**config.mk**
```make
export PLATFORM = ihp-sg13g2
export DESIGN_NAME = mem_arbiter
export DESIGN_NICKNAME = d
export VERILOG_FILES = /design/src/rtl/mem_arb_pkg.sv /design/src/rtl/rr_arbiter2.sv /design/src/rtl/mem_arbiter.sv
export SDC_FILE = /design/constraint.sdc
export NUM_CORES = 1
export LEC_CHECK = 0
export ABC_CLOCK_PERIOD_IN_PS = 1580
export BUFFER_PORTS_ARGS = -buffer_cell sg13g2_buf_4
export CAP_MARGIN = 0
export CELL_PAD_IN_SITES_DETAIL_PLACEMENT = 1
export CELL_PAD_IN_SITES_GLOBAL_PLACEMENT = 2
export CORE_ASPECT_RATIO = 0.7
export CORE_MARGIN = 25
export CORE_UTILIZATION = 30
export DETAILED_ROUTE_END_ITERATION = 10
export PLACE_DENSITY = 0.91
export REMOVE_ABC_BUFFERS = 1
export SLEW_MARGIN = 0
export SYNTH_ARGS = -nofsm -noshare
export SYNTH_HDL_FRONTEND = slang
export SYNTH_SLANG_ARGS = --single-unit
```
**constraint.sdc**
```tcl
create_clock -name iCLK -period 1.58 [get_ports iCLK]
set_clock_uncertainty 0.2 [all_clocks]
set_input_delay 0.237 -clock iCLK [delete_from_list [all_inputs] [get_ports iCLK]]
set_output_delay 0.237 -clock iCLK [all_outputs]
set_load 0.005 [all_outputs]
```
**src/rtl/mem_arb_pkg.sv**
```systemverilog
// mem_arb_pkg: shared FSM encodings and requester indices for mem_arbiter.
package mem_arb_pkg;
  localparam logic [1:0] IDLE = 2'd0;
  localparam logic [1:0] BUSY = 2'd1;
  localparam logic [1:0] DONE = 2'd2;
  localparam logic REQ_IMEM = 1'b0;
  localparam logic REQ_DMEM = 1'b1;
  function automatic logic [1:0] onehot2(input logic id);
    return id ? 2'b10 : 2'b01;
  endfunction
endpackage

```
**src/rtl/rr_arbiter2.sv**
```systemverilog
// rr_arbiter2: two-way round-robin grant; pointer moves away from the requester just served.
module rr_arbiter2
  import mem_arb_pkg::*;
(
  input  logic       iCLK,
  input  logic       iRST_n,
  input  logic [1:0] req,
  input  logic       done,
  input  logic       done_id,
  output logic       gnt
);
  logic ptr_q, ptr_d;
  always_comb begin
    ptr_d = done ? ~done_id : ptr_q;
    gnt   = &req ? ptr_q : req[1];
  end
  always_ff @(posedge iCLK or negedge iRST_n)
    if (!iRST_n) ptr_q <= REQ_DMEM;
    else ptr_q <= ptr_d;
endmodule

```
**src/rtl/mem_arbiter.sv**
```systemverilog
// mem_arbiter: arbitrates instruction/data cache requests onto one RAM port.
// Define MEM_ARB_TIMEOUT_EN to abort BUSY after TIMEOUT_CYC cycles without mem_ready.
module mem_arbiter
  import mem_arb_pkg::*;
#(
  parameter int ADDR_W      = 32,
  parameter int DATA_W      = 32,
  parameter int TIMEOUT_CYC = 255
) (
  input  logic                iCLK,
  input  logic                iRST_n,
  input  logic [1:0]          req_valid,
  input  logic [1:0]          req_rw,
  input  logic [2*ADDR_W-1:0] req_addr,
  input  logic [2*DATA_W-1:0] req_wdata,
  output logic [1:0]          req_ready,
  output logic [DATA_W-1:0]   req_rdata,
  output logic [ADDR_W-1:0]   mem_addr,
  output logic [DATA_W-1:0]   mem_wdata,
  output logic                mem_MemRead,
  output logic                mem_MemWrite,
  input  logic [DATA_W-1:0]   mem_rdata,
  input  logic                mem_ready,
  output logic                arb_timeout
);
  logic [1:0]        state_q, state_d;
  logic              id_q, id_d, rw_q, rw_d;
  logic [ADDR_W-1:0] addr_q, addr_d;
  logic [DATA_W-1:0] wdata_q, wdata_d, rdata_q, rdata_d;
  logic              gnt, take, fin, to_hit;

  rr_arbiter2 u_rr (
    .iCLK    (iCLK),
    .iRST_n  (iRST_n),
    .req     (req_valid),
    .done    (state_q == DONE),
    .done_id (id_q),
    .gnt     (gnt)
  );

  assign take = (state_q == IDLE) && |req_valid;
  assign fin  = (state_q == BUSY) && (mem_ready || to_hit);

`ifdef MEM_ARB_TIMEOUT_EN
  localparam int CW = $clog2(TIMEOUT_CYC + 1);
  logic [CW-1:0] cnt_q, cnt_d;
  logic          to_q, to_d;
  always_comb begin
    to_hit = (state_q == BUSY) && !mem_ready && (cnt_q == CW'(TIMEOUT_CYC - 1));
    cnt_d  = take ? '0 : (state_q == BUSY) ? cnt_q + 1'b1 : cnt_q;
    to_d   = take ? 1'b0 : fin ? to_hit : to_q;
  end
  always_ff @(posedge iCLK or negedge iRST_n)
    if (!iRST_n) begin
      cnt_q <= '0;
      to_q  <= 1'b0;
    end else begin
      cnt_q <= cnt_d;
      to_q  <= to_d;
    end
  assign arb_timeout = (state_q == DONE) && to_q;
`else
  assign to_hit      = 1'b0;
  assign arb_timeout = 1'b0;
`endif

  always_comb begin
    state_d = take ? BUSY : fin ? DONE : (state_q == DONE) ? IDLE : state_q;
    id_d    = take ? gnt : id_q;
    rw_d    = take ? req_rw[gnt] : rw_q;
    addr_d  = take ? (gnt ? req_addr[2*ADDR_W-1:ADDR_W] : req_addr[ADDR_W-1:0]) : addr_q;
    wdata_d = take ? (gnt ? req_wdata[2*DATA_W-1:DATA_W] : req_wdata[DATA_W-1:0]) : wdata_q;
    rdata_d = fin ? (mem_ready ? mem_rdata : '0) : rdata_q;
  end

  always_ff @(posedge iCLK or negedge iRST_n)
    if (!iRST_n) begin
      state_q <= IDLE;
      id_q    <= REQ_IMEM;
      rw_q    <= 1'b0;
      addr_q  <= '0;
      wdata_q <= '0;
      rdata_q <= '0;
    end else begin
      state_q <= state_d;
      id_q    <= id_d;
      rw_q    <= rw_d;
      addr_q  <= addr_d;
      wdata_q <= wdata_d;
      rdata_q <= rdata_d;
    end

  assign req_ready    = (state_q == DONE) ? onehot2(id_q) : 2'b00;
  assign req_rdata    = rdata_q;
  assign mem_addr     = addr_q;
  assign mem_wdata    = wdata_q;
  assign mem_MemRead  = (state_q == BUSY) && !rw_q;
  assign mem_MemWrite = (state_q == BUSY) && rw_q;
endmodule

```
==> impl_metrics.yaml, run 1 <==
status:
  status: "finished with violations"
  violations: "fanout limit"
pwr:
  powerDensity_mw_per_mm2: 763
  leakagePower_nw: 1020
  p_total_mw: 12.4
  ir_drop_uv: 11000
sta:
  slew_headroom_pct: 89.5
  rsz0062_at_grt: "false"
  fin_crit_ns: 1.44
  finalSetupTns_ns: 0
  hold-worst-slack_ns: 0.0516
  timing.final.crit_share_pct: 91.2
  hold_viol: 0
  worst_slew_pin_slew_ns: 0.264
  finalMaxSlewViolations: 0
  drv_fanout: 1
  setup_violations: 0
  setup_ws_ns: 0.139
  max_freq_ghz: 0.694
global_route:
  grt_max_degree: 17
  grt_pass1_vias: 6436
  overflow: 0
  grtUsageTotal_pct: 9.14
  antenna_found_initial: 0
  grt_pass1_wl_microns: 53100
die:
  dieArea_sq_mm: 0.0527
  core_area_sq_mm: 0.0314
  start_util_pct: 30.5
  die_h_microns: 200
  die_x_microns: 264
  taps: 0
  fp-row-count: 39
  io_pins: 268
layout:
  n_antenna_cell: 0
  num-fill-cells: 2051
  syn_to_final_growth_pct: 69.3
  fin_util_pct: 51.7
  final_cells: 995
  regArea_sq_mm: 0.00495
  layout_common_cells: "buf_4, dfrbpq_1, dlygate4sd3_1"
  final_common_cell: "buf_4"
  final_nets: 1153
  finalInstanceArea_sq_mm: 0.0162
  drive_gt1_share_pct: 31.5
  multi_input_area_sq_mm: 0.00358
clock_network:
  root_buffer: "buf_8"
  htreeDepth: 4
  cts_num_sinks: 101
  cts_buffers: 17
  cts_resized: 0
  clock_latency_ns: 0.29
  clk_pin_slew_ns: 0.03
  clock_path_buffers: 2
  cts_tree: "built"
place:
  pre_cts_ws_ns: 0.0856
  post_dp_cell_area_sq_mm: 0.0138
  place_congestion: 0.584
  hpwl_microns: 28100
  dp_cells: 868
  port_buffers: 266
run:
  drv_cap: 0
yosys:
  syn_avg_cell_area_sq_um: 17.6
  ys_ff_latch: 101
  synthCells: 544
  synth_warnings: 1
  syn_area_sq_mm: 0.00960
  synth_cell_types: 19
  yosysSeqAreaShare_pct: 51.6
worst_setup_path:
  crit_path_frequent_cell: "nor2b_1"
  cp.arrival_ns: 1.00
  crit_required_ns: 1.14
  slowest_delay_ns: 0.23
  cp.buffers_inverters: 1
  cp_cell_sequence: "nor2b_1 > nor2b_1 > buf_4"
  worstPathMaxFanout: 5
  slowest_stage: "nor2b_1"
  worst-setup-path-type: "flop to output pin"
  worstSetupEndpointType: "output pin"
  cp-start-kind: "flop"
  cp_top_family: "simple AND/OR/NAND/NOR gates"
route:
  first_pass_iters: 4
  routed_wl_microns: 36700
  postRouteAntennaNets: 0
  drt_iter0_markers: 356
  drcViolationCount: 0
  wl_per_cell_microns: 36.9
  wl_metal3_microns: 15400
  wl_metal2_microns: 20400
  dr_wl_metal4_microns: 822
  via_count: 5871
  vias_per_cell: 5.90
hold_path:
  hold_path_class: "input port to flop"
[cells in the mapped netlist]
cell type / number / share of area, %
o21ai_1: 67 / 6.3
buf_4: 6 / 0.91
dfrbpq_1: 101 / 52
a221oi_1: 65 / 9.8
and2_1: 69 / 6.5
tielo: 1 / 0.076
inv_2: 1 / 0.076
or2_1: 1 / 0.095
buf_2: 34 / 3.2
buf_1: 17 / 1.3
a21o_1: 2 / 0.26
nand2_2: 1 / 0.11
buf_8: 7 / 1.7
nor3_1: 1 / 0.095
nor2b_1: 3 / 0.28
inv_1: 68 / 3.9
a22oi_1: 65 / 7.4
nand2_1: 2 / 0.15
mux2_1: 33 / 6.2
[area by class of cell]
class | instances | share of cell area [%]
Sequential cell | 101 | 30.5
Multi-Input combinational cell | 309 | 22.0
Clock buffer | 17 | 4.61
Tie cell | 1 | 0.0447
Timing Repair Buffer | 487 | 40.1
Clock inverter | 11 | 0.369
Inverter | 69 | 2.32
[what timing repair did]
item,CTS,global route
hold buffers,99,0
setup buffers,0,0
hold endpoints to repair,101,0
[cells by family after synthesis]
group | after synthesis | synth area share (%)
other | 1 | 0.0756
AOI/OAI and AO/OA | 199 | 23.8
muxes | 33 | 6.24
DFF | 101 | 51.6
and+or+nand+nor | 77 | 7.26
buffers and inverters | 133 | 11.1
[state kept, by name, summed over array words and instances, names as in the netlist]
| name | cells |
|---|---|
| rw_q | 1 |
| state_q | 2 |
| req_rdata | 32 |
| mem_addr | 32 |
| u_rr.ptr_q | 1 |
| id_q | 1 |
| mem_wdata | 32 |
[layer usage]
metal / GRT usage [%] / part of all wire (%) / vias up
Metal5: 0 / 0 / -
Metal4: 0.325 / 2.2 / 0
Metal3: 14.0 / 42 / 102
Metal2: 23.4 / 56 / 2821
Metal1: - / - / 2948
[worst reg2reg max path, stage delays in order, from the launching register on]
cell,delay [ns]
dfrbpq_1,0.22
or2_1,0.13
buf_1,0.16
buf_1,0.19
buf_1,0.20
a221oi_1,0.08
a22oi_1,0.09
[report_power, final]
part / switching [mW] / internal, mW / total (mW)
Combinational: 1.88 / 2.45 / 4.33
Clock: 0.797 / 1.54 / 2.33
Sequential: 0.539 / 5.19 / 5.73
Total: 3.22 / 9.18 / 12.4
[path summary, 6_finish.rpt]
check / cells after the start / start / endpoint / slack, ns
setup / recovery: 3 / state_q[1] / req_ready[0] / 0.14
hold / removal: 4 / req_addr[57] / mem_addr[25] / 0.05
setup reg to reg: 6 / state_q[1] / mem_wdata[11] / 0.18
hold reg to reg: 2 / mem_wdata[29] / mem_wdata[29] / 0.10
max in group asynchronous: 4 / iRST_n / req_rdata[16] / 0.41
min in group asynchronous: 2 / iRST_n / req_rdata[21] / 0.33
Power figures use the tool's default switching activity.
==> inputs of run 2 (changes only) <==
MAX_ROUTING_LAYER = Metal4   (was default)
==> run 2 against run 1 <==
Effect of this change: the flow still finishes with violations (fanout limit); utilization unchanged; wire length about the same; critical path type unchanged; sequential power about the same; register-to-register slack worse by 0.02 ns; combinational power about the same; largest cell class unchanged; first-iteration DRC count up 10%; die area unchanged.
==> impl_metrics.yaml, run 2 (same netlist as run 1, synthesis figures left out) <==
status:
  status: "finished with violations"
  violations: "fanout limit"
worst_setup_path:
  r2r_setup_slack_ns: 0.16
  cp_cell_sequence: "nor2b_1 > nor2b_1 > buf_4"
  cp-start-kind: "flop"
  slowest_stage: "nor2b_1"
  crit_required_ns: 1.14
  worstPathMaxFanout: 5
  cp_top_family: "simple AND/OR/NAND/NOR gates"
  cp.arrival_ns: 1.00
  r2r-start: "state_q[1]"
  worst-setup-path-type: "flop to output pin"
  startpoint: "state_q[1]"
  crit_path_frequent_cell: "nor2b_1"
  worstSetupEndpointType: "output pin"
  cp.buffers_inverters: 1
  rr_worst_depth: 6
  reg2reg_to: "mem_wdata[11]"
  slowest_delay_ns: 0.23
layout:
  num-fill-cells: 2051
  layout_common_cells: "buf_4, dfrbpq_1, dlygate4sd3_1"
  n_antenna_cell: 0
  syn_to_final_growth_pct: 69.3
  drive_gt1_share_pct: 31.5
  fin_util_pct: 51.7
  final_common_cell: "buf_4"
  final_nets: 1153
  final_cells: 995
clock_network:
  clk_pin_slew_ns: 0.03
  postCtsHoldBufs: 99
  htreeDepth: 4
  cts_setup_buffers: 0
  root_buffer: "buf_8"
  cts_buffers: 17
  cts_num_sinks: 101
  clock_latency_ns: 0.29
  clock_path_buffers: 2
  cts_resized: 0
  cts_tree: "built"
sta:
  setup_violations: 0
  drv_fanout: 1
  rsz0062_at_grt: "false"
  hold_viol: 0
  fin_crit_ns: 1.43
  worst_slew_pin_slew_ns: 0.259
  finalMaxSlewViolations: 0
  max_freq_ghz: 0.698
  slew_headroom_pct: 89.7
  timing.final.crit_share_pct: 90.7
  finalSetupTns_ns: 0
place:
  hpwl_microns: 28100
  place_congestion: 0.732
  dp_cells: 868
  port_buffers: 266
route:
  wl_metal2_microns: 20600
  via_count: 5871
  wl_metal3_microns: 15400
  wl_per_cell_microns: 36.9
  routed_wl_microns: 36700
  drcViolationCount: 0
  postRouteAntennaNets: 0
  drt_iter0_markers: 392
  dr_wl_metal4_microns: 666
  first_pass_iters: 4
  vias_per_cell: 5.90
global_route:
  grt_max_degree: 17
  overflow: 0
  grtUsageTotal_pct: 12.7
  grt_pass1_wl_microns: 53300
  antenna_found_initial: 0
  grt_pass1_vias: 6504
hold_path:
  holdPathEnd: "mem_addr[25]"
  hold_depth: 4
  hold_path.startpoint: "req_addr[57]"
  hold_path_class: "input port to flop"
die:
  core_area_sq_mm: 0.0314
  die_h_microns: 200
  dieArea_sq_mm: 0.0527
  die_x_microns: 264
  start_util_pct: 30.5
  io_pins: 268
  fp-row-count: 39
  taps: 0
pwr:
  leakagePower_nw: 1020
  ir_drop_uv: 11000
  powerDensity_mw_per_mm2: 763
run:
  drv_cap: 0
## run 2: worst max path at each step
| stage | end | slack [ns] | depth (start not counted) |
|---|---|---|---|
| finish | req_ready[0] | 0.15 | 3 |
| global route | mem_wdata[28] | 0.02 | 6 |
| CTS | req_ready[0] | 0.12 | 3 |
| detailed placement | mem_wdata[12] | 0.09 | 7 |
| global placement | mem_addr[9] | 0.18 | 6 |
| floorplan | id_q | -0.70 | 3 |
## run 2: metrics by stage
step                worst slack (ns)  area (sq um)  total power, mW  hold WS (ns)
floorplan                     -0.702          8910             7.06        0.0805
global placement               0.181         13800             9.75        0.0904
detailed placement            0.0856         13800             9.86        0.0927
CTS                            0.123         16200             12.4        0.0291
global route                  0.0247         16200             13.0        0.0252
finish                         0.148         16200             12.4        0.0496
## run 2: report_power, final
part           internal, mW  total, mW  switching [mW]
sequential             5.19       5.72           0.532
clock                  1.54       2.33           0.798
combinational          2.45       4.34            1.89
## run 2: layer usage
layer	track usage [%]	vias up	part of all wire, %
Metal1	-	2948	-
Metal2	23.5	2840	56
Metal3	13.9	83	42
Metal4	0.259	0	1.8
Metal5	-	-	0
## run 2: tightest hold or removal path, delay by kind of cell
family	cells	cell delay, ns
compound gates	2	0.15
buf+inv	1	0.06
simple gates	1	0.07
## run 2: final cells by class
type                       count  area (sq um)  area share, %
timing repair buffer         487          6520           40.1
sequential                   101          4950           30.5
multi-input combinational    309          3580           22.0
clock buffer                  17           749           4.61
inverter                      69           377           2.32
clock inverter                11          59.9          0.369
tie                            1          7.26         0.0447
==> inputs of run 3 (changes only) <==
PLACE_DENSITY = default   (was 0.91)
PLACE_DENSITY_LB_ADDON = 0.25   (was default)
==> run 3 against run 2 <==
Effect of this change: the run still ends with fanout limit unresolved; utilization increased by 0.058 points; clock power increased by 2%; flip-flop and latch count unchanged; final area increased by 0.11%; maximum frequency increased by 4.2%; combinational power decreased by 1%; power decreased by 0.35%; non-clock buffer count increased by 3; sequential power about the same; critical endpoint is now mem_MemRead; largest power group unchanged.
==> impl_metrics.yaml, run 3 (same netlist as run 1, synthesis figures left out) <==
clock_network:
  clock_latency_ns: 0.30
  clk_pin_slew_ns: 0.03
  cts_setup_buffers: 0
  root_buffer: "buf_8"
  cts_buffers: 17
  htreeDepth: 4
  cts_num_sinks: 101
  cts_tree: "built"
  clock_path_buffers: 2
worst_setup_path:
  cp_top_family: "simple AND/OR/NAND/NOR gates"
  slowest_stage: "dfrbpq_1"
  reg2reg_to: "req_rdata[14]"
  cp-start-kind: "flop"
  crit_required_ns: 1.14
  cp-endpoint: "mem_MemRead"
  startpoint: "state_q[0]"
  cp.buffers_inverters: 1
  worstPathMaxFanout: 5
  worst-setup-path-type: "flop to output pin"
  worst-path-stages: 3
  cp_cell_sequence: "nor2b_1 > and2_1 > buf_4"
  r2r_setup_slack_ns: 0.26
  slowest_delay_ns: 0.22
  worstSetupEndpointType: "output pin"
  r2r-start: "state_q[0]"
  cp.arrival_ns: 0.94
  rr_worst_depth: 4
global_route:
  overflow: 0
  grt_max_degree: 17
  grt_pass1_vias: 6572
  antenna_found_initial: 0
  grt_pass1_wl_microns: 51600
  grtUsageTotal_pct: 12.2
run:
  drv_cap: 0
layout:
  final_common_cell: "buf_4"
  fin_util_pct: 51.8
  syn_to_final_growth_pct: 69.4
  multi_input_area_sq_mm: 0.00358
  final_cells: 998
  n_antenna_cell: 0
  layout_common_cells: "buf_4, dfrbpq_1, dlygate4sd3_1, buf_1, inv_1"
  regArea_sq_mm: 0.00495
  final_nets: 1156
  finalInstanceArea_sq_mm: 0.0163
  num-fill-cells: 2023
  drive_gt1_share_pct: 31.2
die:
  die_h_microns: 200
  taps: 0
  dieArea_sq_mm: 0.0527
  core_area_sq_mm: 0.0314
  start_util_pct: 30.5
  die_x_microns: 264
  io_pins: 268
  fp-row-count: 39
pwr:
  power.switching_mw: 3.20
  ir_drop_uv: 16300
  p_seq_share_pct: 46.1
  clkPwrFrac_pct: 19.2
  leakagePower_nw: 1020
  p_int_mw: 9.15
  netSwitchingFraction_pct: 25.9
  powerDensity_mw_per_mm2: 760
  comb_power_share_pct: 34.7
sta:
  drv_fanout: 1
  finalMaxSlewViolations: 0
  slew_headroom_pct: 90.0
  worst_slew_pin_slew_ns: 0.250
  rsz0062_at_grt: "false"
  max_freq_ghz: 0.727
  timing.final.crit_share_pct: 87.0
  setup_violations: 0
  hold_viol: 0
  fin_crit_ns: 1.38
place:
  port_buffers: 266
  hpwl_microns: 28200
  place_congestion: 0.704
  post_dp_cell_area_sq_mm: 0.0138
  dp_cells: 871
route:
  postRouteAntennaNets: 0
  drt_iter0_markers: 295
  routed_wl_microns: 35600
  vias_per_cell: 5.81
  via_count: 5795
  first_pass_iters: 4
  drcViolationCount: 0
  wl_per_cell_microns: 35.7
hold_path:
  hold_path.startpoint: "req_addr[36]"
  hold_path_class: "input port to flop"
  hold_depth: 4
status:
  status: "finished with violations"
  violations: "fanout limit"
run 3: area by class of cell:
class	count	area share [%]
clock inverters	11	0.368
tie cells	1	0.0446
flip-flops and latches	101	30.4
inverters	69	2.32
repair buffers	490	40.2
clock buffers	17	4.61
multi-input cells	309	22.0
run 3: repair_timing:
action | 4_1_cts | 5_1_grt
resized for setup | 0 | 0
hold buffers | 99 | 0
hold endpoints to repair | 102 | 0
run 3: worst min path at each step:
| stage | to | slack, ns |
|---|---|---|
| 2_1_floorplan | state_q[1] | 0.08 |
| 3_3_place_gp | mem_wdata[26] | 0.09 |
| 3_5_place_dp | mem_wdata[26] | 0.09 |
| 4_1_cts | mem_addr[12] | 0.04 |
| 5_1_grt | mem_wdata[11] | 0.04 |
| 6_report | mem_addr[4] | 0.06 |
run 3: per-layer routing:
metal	GRT usage, %	routed length (microns)	up-vias
Metal1	-	-	2949
Metal5	-	0	-
Metal4	0	210	0
Metal2	22.6	20100	2789
Metal3	13.4	15300	57
run 3: stage by stage:
stage                     setup slack, ns  setup TNS [ns]  power (mW)  hold slack, ns
after detailed placement            0.200               0        9.88          0.0927
after floorplan                    -0.702          -44.90        7.06          0.0805
after global routing               0.0784               0        13.0          0.0447
final                               0.205               0        12.4          0.0616
after global placement              0.223               0        9.77          0.0901
after CTS                           0.160               0        12.5          0.0388
run 3: tightest hold or removal path, stage by stage:
cell and delay [ns]:
buf_4 0.06, and2_1 0.07, a221oi_1 0.11, a22oi_1 0.06
run 3: power groups by stage:
stage,clock network [mW],registers (mW),logic (mW)
2_1_floorplan,0,5.58,1.48
3_3_place_gp,0,5.69,4.08
3_5_place_dp,0,5.73,4.14
4_1_cts,2.42,5.71,4.33
5_1_grt,2.51,5.80,4.69
6_report,2.37,5.70,4.28
